<file path="src/rtl/ann_pkg.sv">
// Shared widths, FSM state encoding and the output saturation helper for the
// neuron MAC sequencer and its datapath.
package ann_pkg;

    localparam int DATA_W = 16;
    localparam int FRAC   = 8;
    localparam int ACC_W  = 40;
    localparam int PROD_W = 2 * DATA_W;

    typedef enum logic [2:0] {
        ST_IDLE,
        ST_RUN,
        ST_DRAIN,
        ST_FINAL,
        ST_DONE
    } state_e;

    // Clamp a wide signed value into the Q8.8 range [0x8000, 0x7FFF].
    function automatic logic signed [DATA_W-1:0] sat16(input logic signed [ACC_W-1:0] v);
        logic [ACC_W-DATA_W:0] top;
        top = v[ACC_W-1:DATA_W-1];
        if (top == '0 || top == '1) begin
            return v[DATA_W-1:0];
        end else if (v[ACC_W-1]) begin
            return {1'b1, {(DATA_W-1){1'b0}}};
        end else begin
            return {1'b0, {(DATA_W-1){1'b1}}};
        end
    endfunction

endpackage

</file>
<file path="src/rtl/neuron_mac_dp.sv">
// Datapath for one neuron: registered multiplier, 40-bit accumulator and the
// bias / rescale / saturate / ReLU output stage.
module neuron_mac_dp
    import ann_pkg::*;
#(
    parameter bit RELU_EN = 1'b1
) (
    input  logic                     clk_i,
    input  logic                     rst_ni,
    input  logic                     clr_i,
    input  logic                     acc_en_i,
    input  logic                     fin_en_i,
    input  logic signed [DATA_W-1:0] bias_i,
    input  logic signed [DATA_W-1:0] w_i,
    input  logic signed [DATA_W-1:0] x_i,
    output logic signed [DATA_W-1:0] out_data_o
);

    logic signed [PROD_W-1:0] prod_q;
    logic                     rd_vld_q;
    logic signed [ACC_W-1:0]  acc_q;
    logic signed [DATA_W-1:0] bias_q;
    logic signed [DATA_W-1:0] out_q;

    logic signed [PROD_W-1:0] prod_d;
    logic signed [ACC_W-1:0]  prod_ext;
    logic signed [ACC_W-1:0]  bias_ext;
    logic signed [ACC_W-1:0]  sum;
    logic signed [ACC_W-1:0]  res;
    logic signed [DATA_W-1:0] res_d;

    assign prod_d   = w_i * x_i;
    assign prod_ext = $signed({{(ACC_W-PROD_W){prod_q[PROD_W-1]}}, prod_q});
    assign bias_ext = $signed({{(ACC_W-DATA_W){bias_q[DATA_W-1]}}, bias_q});

    // NOTE: every variable written here gets a value on every path first, so no latch is inferred.
    always_comb begin
        sum   = acc_q + (bias_ext <<< FRAC);
        res   = sum >>> FRAC;
        res_d = sat16(res);
        if (RELU_EN && res_d[DATA_W-1]) begin
            res_d = '0;
        end
    end

    // The product is registered on the beat the memories return data; it is
    // folded into the accumulator one cycle later, qualified by rd_vld_q.
    // NOTE: state uses non-blocking assignments so all registers update from pre-edge values.
    always_ff @(posedge clk_i or negedge rst_ni) begin
        if (!rst_ni) begin
            prod_q   <= '0;
            rd_vld_q <= 1'b0;
            acc_q    <= '0;
            bias_q   <= '0;
            out_q    <= '0;
        end else begin
            if (clr_i) begin
                rd_vld_q <= 1'b0;
                acc_q    <= '0;
                bias_q   <= bias_i;
            end else begin
                rd_vld_q <= acc_en_i;
                if (acc_en_i) begin
                    prod_q <= prod_d;
                end
                if (rd_vld_q) begin
                    acc_q <= acc_q + prod_ext;
                end
            end
            if (fin_en_i) begin
                out_q <= res_d;
            end
        end
    end

    assign out_data_o = out_q;

endmodule

</file>
<file path="src/rtl/neuron_mac_sequencer.sv">
// Sweeps one neuron's weight and activation memories, accumulates the dot
// product through neuron_mac_dp and presents the result on a valid/ready port.
module neuron_mac_sequencer
    import ann_pkg::*;
#(
    parameter int N_IN    = 28,
    parameter int ADDR_W  = 5,
    parameter bit RELU_EN = 1'b1
) (
    input  logic                     clk_i,
    input  logic                     rst_ni,
    input  logic                     start_i,
    input  logic signed [DATA_W-1:0] bias_i,
    output logic                     busy_o,
    output logic [ADDR_W-1:0]        addr_o,
    output logic                     en_o,
    output logic                     we_o,
    input  logic signed [DATA_W-1:0] w_do_i,
    input  logic signed [DATA_W-1:0] x_do_i,
    output logic signed [DATA_W-1:0] out_data_o,
    output logic                     out_valid_o,
    input  logic                     out_ready_i
);

    localparam logic [ADDR_W-1:0] LAST_ADDR = ADDR_W'(N_IN - 1);

    state_e            state_q;
    logic [ADDR_W-1:0] addr_q;
    logic              en_q;
    logic              busy_q;
    logic              valid_q;

    logic clr;
    logic fin_en;

    assign clr    = (state_q == ST_IDLE) && start_i;
    assign fin_en = (state_q == ST_FINAL);

    // NOTE: the async reset covers only control and datapath registers; there is no memory array here to reset.
    always_ff @(posedge clk_i or negedge rst_ni) begin
        if (!rst_ni) begin
            state_q <= ST_IDLE;
            addr_q  <= '0;
            en_q    <= 1'b0;
            busy_q  <= 1'b0;
            valid_q <= 1'b0;
        end else begin
            case (state_q)
                ST_IDLE: begin
                    if (start_i) begin
                        state_q <= ST_RUN;
                        addr_q  <= '0;
                        en_q    <= 1'b1;
                        busy_q  <= 1'b1;
                    end
                end
                ST_RUN: begin
                    if (addr_q == LAST_ADDR) begin
                        state_q <= ST_DRAIN;
                        addr_q  <= '0;
                        en_q    <= 1'b0;
                    end else begin
                        addr_q <= addr_q + 1'b1;
                    end
                end
                ST_DRAIN: begin
                    state_q <= ST_FINAL;
                end
                ST_FINAL: begin
                    state_q <= ST_DONE;
                    valid_q <= 1'b1;
                end
                ST_DONE: begin
                    // Result stays put until the next layer takes it.
                    if (out_ready_i) begin
                        state_q <= ST_IDLE;
                        valid_q <= 1'b0;
                        busy_q  <= 1'b0;
                    end
                end
                default: begin
                    state_q <= ST_IDLE;
                    addr_q  <= '0;
                    en_q    <= 1'b0;
                    busy_q  <= 1'b0;
                    valid_q <= 1'b0;
                end
            endcase
        end
    end

    neuron_mac_dp #(
        .RELU_EN (RELU_EN)
    ) u_dp (
        .clk_i      (clk_i),
        .rst_ni     (rst_ni),
        .clr_i      (clr),
        .acc_en_i   (en_q),
        .fin_en_i   (fin_en),
        .bias_i     (bias_i),
        .w_i        (w_do_i),
        .x_i        (x_do_i),
        .out_data_o (out_data_o)
    );

    assign busy_o      = busy_q;
    assign addr_o      = addr_q;
    assign en_o        = en_q;
    assign we_o        = 1'b0;
    assign out_valid_o = valid_q;

endmodule

</file>
<file path="config.mk">
export PLATFORM = asap7
export DESIGN_NAME = neuron_mac_sequencer
export DESIGN_NICKNAME = d
export VERILOG_FILES = /design/src/rtl/ann_pkg.sv /design/src/rtl/neuron_mac_dp.sv /design/src/rtl/neuron_mac_sequencer.sv
export SDC_FILE = /design/constraint.sdc
export NUM_CORES = 1
export LEC_CHECK = 0
export CORE_ASPECT_RATIO = 0.8
export CORE_MARGIN = 1.2
export CORE_UTILIZATION = 35
export CORNER = WC
export DETAILED_ROUTE_END_ITERATION = 8
export DONT_BUFFER_PORTS = 1
export PLACE_DENSITY = 0.51
export SLEW_MARGIN = 0
export SYNTH_ARGS = -nofsm -noshare
export SYNTH_HDL_FRONTEND = slang
export SYNTH_SLANG_ARGS = --single-unit
</file>
<file path="constraint.sdc">
# times in ps, capacitances in fF
create_clock -name clk_i -period 3340 [get_ports clk_i]
set_input_delay 167 -clock clk_i [delete_from_list [all_inputs] [get_ports clk_i]]
set_output_delay 167 -clock clk_i [all_outputs]
set_load 5 [all_outputs]
</file>
==> results of run 1 <==
[per-layer routing]
metal  global-route usage, %  share of wire, %  up-vias
M1                         -                 -     6699
M2                      19.2                46    10619
M3                      12.7                44      812
M4                      1.55               7.2       67
M5                      1.35               2.1        0
M6                         0                 0        0
M7                         0                 0        -
[per-stage QoR]
step	hold slack (ps)	util [%]
floorplan	79.9	-
global placement	84.1	35.7
detailed placement	84.0	35.7
CTS	19.9	36.6
global route	21.9	36.6
finish	26.7	36.6
[state kept, by name (all words and copies together) (netlist names)]
register and flops:
u_dp.bias_q 16, addr_o 5, u_dp.out_data_o 15, u_dp.acc_q 40, u_dp.prod_q 32, u_dp.rd_vld_q 1, out_valid_o 1, state_q 3
en_o 1, busy_o 1
[worst max-delay path by stage]
stage / startpoint / to / slack, ps / cells past startpoint
3_3_place_gp: x_do_i[15] / u_dp.prod_q[28] / 1775 / 25
4_1_cts: x_do_i[15] / u_dp.prod_q[28] / 1890 / 25
2_1_floorplan: w_do_i[15] / u_dp.prod_q[28] / 1825 / 25
5_1_grt: x_do_i[15] / u_dp.prod_q[28] / 1819 / 25
6_report: x_do_i[15] / u_dp.prod_q[28] / 1890 / 25
3_5_place_dp: x_do_i[15] / u_dp.prod_q[28] / 1776 / 25
[layout by cell type, fill, tap and decap left out, types with 22 or more instances in the layout]
master,count
OR4x1,22
OA211x2,25
XOR2x2,94
OA21x2,85
AND4x1,23
DFFASRHQNx1,115
AND2x2,281
OR2x2,59
FAx1,241
AO21x1,95
OR3x1,77
NOR2x1,86
INVx1,458
AND3x1,76
MAJx2,69
TIEHIx1,115
OAI21x1,43
XNOR2x2,138
NAND2x1,111
[layout make-up]
cell class                      instances  area, sq um
Fill cell                            3905          496
Multi-Input combinational cell       1635          203
Sequential cell                       115         43.6
Inverter                              459         20.1
Tap cell                              231         6.74
Clock buffer                           23         6.37
Tie cell                              117         5.12
Timing Repair Buffer                   11        0.831
Clock inverter                          9        0.802
[critical path, delay by kind of cell]
kind / cells / cell delay [ps]
buffers and inverters: 7 / 239
AND/OR/NAND/NOR: 5 / 218
XOR/XNOR: 2 / 132
adder cells (fa/ha/maj): 7 / 588
AO/OA/AOI/OAI: 4 / 168
[cells by family (layout without fill, tap and decap cells)]
logic type / after synthesis / count (layout) / synth area share, %
compound gates: 339 / 339 / 14.3
simple gates: 754 / 754 / 24.3
other cells: 2 / 117 / 0.0314
fa+ha+maj: 310 / 310 / 20.9
buf+inv: 609 / 502 / 11.4
flops: 115 / 115 / 15.7
xor+xnor: 232 / 232 / 13.4
==> results.toml, run 1 <==
[timing]
hold_viol = 0
worstMarginPinSlew_ps = 252
fin_skew_ps = 9.63
slew-limit-headroom_pct = 21.4
timing.final.crit_share_pct = 43.4
drv_slew = 0
timing.fmax_ghz = 0.689
setup_violations = 0
fin_setup_tns_ps = 0
layout_min_cycle_time_ps = 1450
setup_ws_ps = 1890
rsz0062_at_grt = "no"

[drt]
dr_wl_m4_microns = 392
wl_microns = 5420
vias = 18197
firstDrtPassIters = 4
dr_wl_m3_microns = 2400
drt_iter0_markers = 447
wl_m2_microns = 2510
ant_nets = 0
drc = 0
viasPerCell = 7.00
drt-wirelength-per-cell_microns = 2.08

[synth]
async_flop_share_pct = 100
ys_seq_elements = 115
synth.distinct_cells = 45
synthTopCellsByArea = "FAx1 (18%), DFFASRHQNx1 (16%), AND2x2 (8.8%)"
netlist_instances = 2361
syn_area_per_cell_sq_um = 0.118
yosysMostFrequentCell = "INVx1"
synth_top_cell_by_area = "FAx1"
ys_seq_area_share_pct = 15.7
syn_area_sq_um = 278
synthTopCellsByCount = "INVx1 (459), AND2x2 (281), FAx1 (241), XNOR2x2 (138), BUFx2 (137)"
synth_top_cell_area_share_pct = 17.7
ys.flop_type = "DFFASRHQNx1"
synth_warnings = 1

[layout]
drive_gt1_share_pct = 34.7
nets = 2649
stdcell_count = 2600
antenna_cells_inserted = 0
synthToLayoutAreaGrowth_pct = 2.88
fin_area_sq_um = 286

[placement]
placed_cells = 2568
place.port_buffers = 0
dpl_cell_area_sq_um = 279
dp_hpwl_microns = 4390
pre_cts_ws_ps = 1776
place_congestion = 0.578

[critical_path]
cp_slowest_cell = "FAx1"
cp.arrival_ps = 1522
end_kind = "flop"
path_max_fanout = 16
rr_startpoint = "u_dp.prod_q[0]"
worstSetupPathType = "input pin to flop"
worstSetupStartpointType = "input pin"
r2r_cells = 21
crit_path_max_incr_delay_ps = 200
r2r_slack_ps = 2286
r2r_end = "u_dp.acc_q[34]"
cp.required_ps = 3412

[clocking]
postCtsSetupBuffers = 0
clk_latency_ps = 116
htree_levels = 4
ctsResizeCount = 0
numCtsBuffers = 17
cts_tree = "built"
cts_hold_buf = 0
root_buffer = "BUFx8"
clkSinkCount = 115
clk_pin_slew_ps = 17
clock_path_buffers = 2

[die]
fp.dieH_microns = 27.6
num_rows = 92
io_pins = 77
die_area_sq_um = 938
die_x_microns = 33.9
core_area_sq_um = 782
start_util_pct = 35.6

[global_routing]
grt_pass1_wl_microns = 8810
grt_overflow = 0
globalRouteTotalUtil_pct = 7.10
grt_max_degree = 116
grt_pass1_vias = 16936

[worst_hold_path]
hold_path.class = "input pin to async pin"

[outcome]
status = "complete, no violations"

[run]
drv_cap = 0
Power of run 1 is not shown: default switching activity piles up to over one toggle a cycle in this logic, so the estimate is an artifact.
==> run 2, diff against run 1 <==
==> constraint.sdc (replaced) <==
# times in ps, capacitances in fF
create_clock -name clk_i -period 1490 [get_ports clk_i]
set_input_delay 74.5 -clock clk_i [delete_from_list [all_inputs] [get_ports clk_i]]
set_output_delay 74.5 -clock clk_i [all_outputs]
set_load 5 [all_outputs]
==> results.toml, run 2 (synthesis results as in run 1) <==
[run]
drv_cap = 0

[timing]
fin_setup_tns_ps = 0
drv_slew = 0
worstMarginPinSlew_ps = 296
timing.fmax_ghz = 0.759
fin_skew_ps = 9.91
hold_viol = 0
layout_min_cycle_time_ps = 1318
slew-limit-headroom_pct = 7.53
timing.hold.ws_ps = 7.83
setup_violations = 0
setup_ws_ps = 172
rsz0062_at_grt = "no"
timing.final.crit_share_pct = 88.5

[drt]
drt-wirelength-per-cell_microns = 2.09
vias = 18275
ant_nets = 0
firstDrtPassIters = 4
drc = 0
viasPerCell = 6.92
wl_microns = 5510
drt_iter0_markers = 515

[global_routing]
globalRouteTotalUtil_pct = 7.27
grt_overflow = 0
grt_pass1_wl_microns = 8980
grt_max_degree = 116
grt_pass1_vias = 17396

[critical_path]
cp.required_ps = 1562
end_kind = "flop"
worstSetupStartpointType = "input pin"
path_common_cell = "FAx1"
crit_path_max_incr_delay_ps = 141
critPathTopFamily = "adder cells"
cp.buffers_inverters = 3
path_cells = "AND2x2 > FAx1 > INVx1 > FAx1 > FAx1 > FAx1 > INVx1 > FAx1 > INVx1 > FAx1 > XNOR2x2 > OR2x2 > OA222x2 > OA31x2 > AO211x2 > AND3x1 > OR4x1 > OA211x2 > MAJx2 > OA21x2 > XNOR2x2 > OA21x2"
path_max_fanout = 18
cp_slowest_cell = "FAx1"
worstSetupPathType = "input pin to flop"
r2r_slack_ps = 426
cp.arrival_ps = 1390

[layout]
antenna_cells_inserted = 0
fin_area_sq_um = 290
final_cell_mix = "INVx1 (458), AND2x2 (281), FAx1 (241)"
top_register = "u_dp.acc_q"
synthToLayoutAreaGrowth_pct = 3.98
largest_reg_flops = 40
top_regs = "u_dp.acc_q (40), u_dp.prod_q (32), u_dp.bias_q (16)"
n_fill_cell = 3895
drive_gt1_share_pct = 35.8
nets = 2689
final_common_cell = "INVx1"

[placement]
dp_hpwl_microns = 4440
dpl_cell_area_sq_um = 280
place.port_buffers = 0
pre_cts_ws_ps = 63.0
place_congestion = 0.563

[clocking]
numCtsBuffers = 17
clkSinkCount = 115
clk_pin_slew_ps = 17
postCtsSetupBuffers = 0
clock_path_buffers = 2
root_buffer = "BUFx8"
htree_levels = 4
clk_latency_ps = 116
cts_tree = "built"

[die]
core_area_sq_um = 782
num_rows = 92
die_x_microns = 33.9
die_area_sq_um = 938
fp.dieH_microns = 27.6
start_util_pct = 35.6
io_pins = 77

[outcome]
status = "complete, no violations"

[worst_hold_path]
hold_path.class = "input pin to flop"
-- run 2: changes by cell type in the layout (fill, tap and decap cells not counted), sizes merged --
cell / delta
BUF: +42
INV: -3
-- run 2: layout make-up --
cell class              instances  area [sq um]  area share [%]
clock buffers                  25          6.69            2.31
clock inverters                 6         0.481           0.166
inverters                     459          20.1            6.94
multi-input cells            1635           203            70.1
flip-flops and latches        115          43.6            15.1
well taps                     231          6.74            2.33
tie cells                     117          5.12            1.77
repair buffers                 51          3.89            1.34
-- run 2: final timing paths --
check | start | end | cells past startpoint
worst max-delay path | x_do_i[2] | u_dp.prod_q[28] | 22
worst min-delay path | out_ready_i | out_valid_o | 3
worst max register to register | u_dp.prod_q[0] | u_dp.acc_q[34] | 21
worst min register to register | out_valid_o | out_valid_o | 1
max in group asynchronous | rst_ni | u_dp.prod_q[28] | 2
min in group asynchronous | rst_ni | busy_o | 2
-- run 2: layer usage --
layer	track usage [%]	routed length, microns
M2	19.3	2560
M3	13.2	2490
M4	1.72	340
M5	1.42	113
M6	0	0
M7	0	0
-- run 2: what timing repair did --
item,4_1_cts,5_1_grt
hold endpoints to repair,137,0
hold buffers,37,0
setup endpoints to repair,0,0
-- run 2: metrics by stage --
stage / util [%] / cells
global placement: 35.7 / 2571
floorplan: - / 2476
global route: 37.0 / 2639
CTS: 37.0 / 2639
finish: 37.0 / 2639
detailed placement: 35.7 / 2571
-- run 2: tightest hold or removal path: cells and delay by family --
| family | cells | cell delay, ps |
|---|---|---|
| buffers and inverters | 1 | 22 |
| AOI/OAI and AO/OA | 2 | 48 |
Power of run 2 is left out for the same reason.
==> run 3, diff against run 2 <==
--- a/config.mk
+++ b/config.mk
@@ -5,13 +5,13 @@
 export SDC_FILE = /design/constraint.sdc
 export NUM_CORES = 1
 export LEC_CHECK = 0
+export BUFFER_PORTS_ARGS = -buffer_cell BUFx4_ASAP7_75t_R
 export CORE_ASPECT_RATIO = 0.8
 export CORE_MARGIN = 1.2
 export CORE_UTILIZATION = 35
 export CORNER = WC
 export DETAILED_ROUTE_END_ITERATION = 8
-export DONT_BUFFER_PORTS = 1
-export PLACE_DENSITY = 0.51
+export PLACE_DENSITY = 0.52
 export SLEW_MARGIN = 0
 export SYNTH_ARGS = -nofsm -noshare
 export SYNTH_HDL_FRONTEND = slang
==> results.toml, run 3 (synthesis results as in run 1) <==
[clocking]
cts_tree = "built"
clkSinkCount = 115
clk_latency_ps = 118
ctsResizeCount = 0
postCtsSetupBuffers = 0
cts_hold_buf = 1
clk_pin_slew_ps = 17
htree_levels = 4
root_buffer = "BUFx8"
numCtsBuffers = 17
clock_path_buffers = 2

[timing]
worstMarginPinSlew_ps = 299
hold_viol = 0
timing.final.crit_share_pct = 90.2
rsz0062_at_grt = "no"
fin_setup_tns_ps = 0
slew-limit-headroom_pct = 6.60
drv_slew = 0
layout_min_cycle_time_ps = 1344
fin_skew_ps = 13.2
setup_violations = 0
timing.fmax_ghz = 0.744

[drt]
drt-wirelength-per-cell_microns = 2.01
drt_iter0_markers = 465
wl_microns = 5420
dr_wl_m3_microns = 2470
drc = 0
viasPerCell = 6.85
ant_nets = 0
dr_wl_m4_microns = 332
vias = 18434
firstDrtPassIters = 4
wl_m2_microns = 2530

[critical_path]
cp.required_ps = 1563
worstSetupStartpointType = "input pin"
worstSetupPathType = "input pin to flop"
r2r_slack_ps = 432
path_max_fanout = 13
rr_startpoint = "u_dp.prod_q[0]"
r2r_end = "u_dp.acc_q[34]"
r2r_cells = 21
cp.arrival_ps = 1417
end_kind = "flop"

[layout]
antenna_cells_inserted = 0
synthToLayoutAreaGrowth_pct = 6.18
top_register = "u_dp.acc_q"
largest_reg_flops = 40
final_common_cell = "INVx1"
n_fill_cell = 3891
top_regs = "u_dp.acc_q (40), u_dp.prod_q (32), u_dp.bias_q (16)"
nets = 2741
drive_gt1_share_pct = 37.1
final_cell_mix = "INVx1 (458), AND2x2 (281), FAx1 (241)"

[placement]
place.port_buffers = 74
dp_hpwl_microns = 4480
place_congestion = 0.563

[worst_hold_path]
hold_path.class = "input pin to async pin"

[global_routing]
grt_pass1_wl_microns = 8950
globalRouteTotalUtil_pct = 7.13
grt_overflow = 0
grt_pass1_vias = 17608
grt_max_degree = 75

[die]
start_util_pct = 35.6
num_rows = 92
fp.dieH_microns = 27.6
die_x_microns = 33.9
core_area_sq_um = 782
die_area_sq_um = 938
io_pins = 77

[outcome]
status = "complete, no violations"

[run]
drv_cap = 0
==> run 3: worst max-delay path by stage <==
stage / from / endpoint / slack (ps)
floorplan: w_do_i[15] / u_dp.prod_q[28] / 67
global placement: x_do_i[1] / u_dp.prod_q[28] / 40
finish: x_do_i[1] / u_dp.prod_q[28] / 146
detailed placement: x_do_i[1] / u_dp.prod_q[28] / 28
CTS: x_do_i[1] / u_dp.prod_q[28] / 142
global route: x_do_i[2] / u_dp.prod_q[29] / 87
==> run 3: worst max-delay path: stages <==
cell     delay (ps)
BUFx4            49
AND2x2           45
FAx1             81
INVx1            30
FAx1             99
FAx1            112
FAx1             81
INVx1            34
FAx1             64
INVx1            30
FAx1            139
XNOR2x2          85
OR2x2            38
OA222x2          47
OA31x2           48
AO211x2          37
AND3x1           33
OR4x1            60
OA211x2          65
MAJx2            48
OA21x2           39
XNOR2x2          42
OA21x2           29
==> run 3: final cells by class <==
class / instances / area, sq um / area share (%)
tie: 117 / 5.12 / 1.73
clock inverter: 6 / 0.467 / 0.158
tap: 231 / 6.74 / 2.28
clock buffer: 26 / 6.84 / 2.31
sequential: 115 / 43.6 / 14.7
inverter: 459 / 20.1 / 6.80
timing repair buffer: 103 / 9.89 / 3.34
multi-input combinational: 1635 / 203 / 68.6
==> run 3: routing by layer <==
| layer | track usage [%] | vias to the layer above | share of wire (%) |
|---|---|---|---|
| M6 | 0 | 0 | 0 |
| M5 | 1.19 | 0 | 1.6 |
| M3 | 13.2 | 773 | 46 |
| M2 | 19.3 | 10719 | 47 |
| M4 | 1.13 | 57 | 6.1 |
| M1 | - | 6885 | - |
| M7 | 0 | - | 0 |
==> run 3: per-stage QoR <==
step | hold WS [ps] | worst slack [ps] | std cells | cell area (sq um) | utilization (%)
floorplan | 46.3 | 67.5 | 2476 | 283 | -
global placement | 83.2 | 40.2 | 2658 | 288 | 36.9
detailed placement | 84.2 | 27.6 | 2658 | 288 | 36.9
CTS | 0.0310 | 142 | 2691 | 296 | 37.8
global route | 0.0993 | 86.9 | 2692 | 296 | 37.8
finish | 0.926 | 146 | 2692 | 296 | 37.8
Power of run 3 is left out for the same reason.
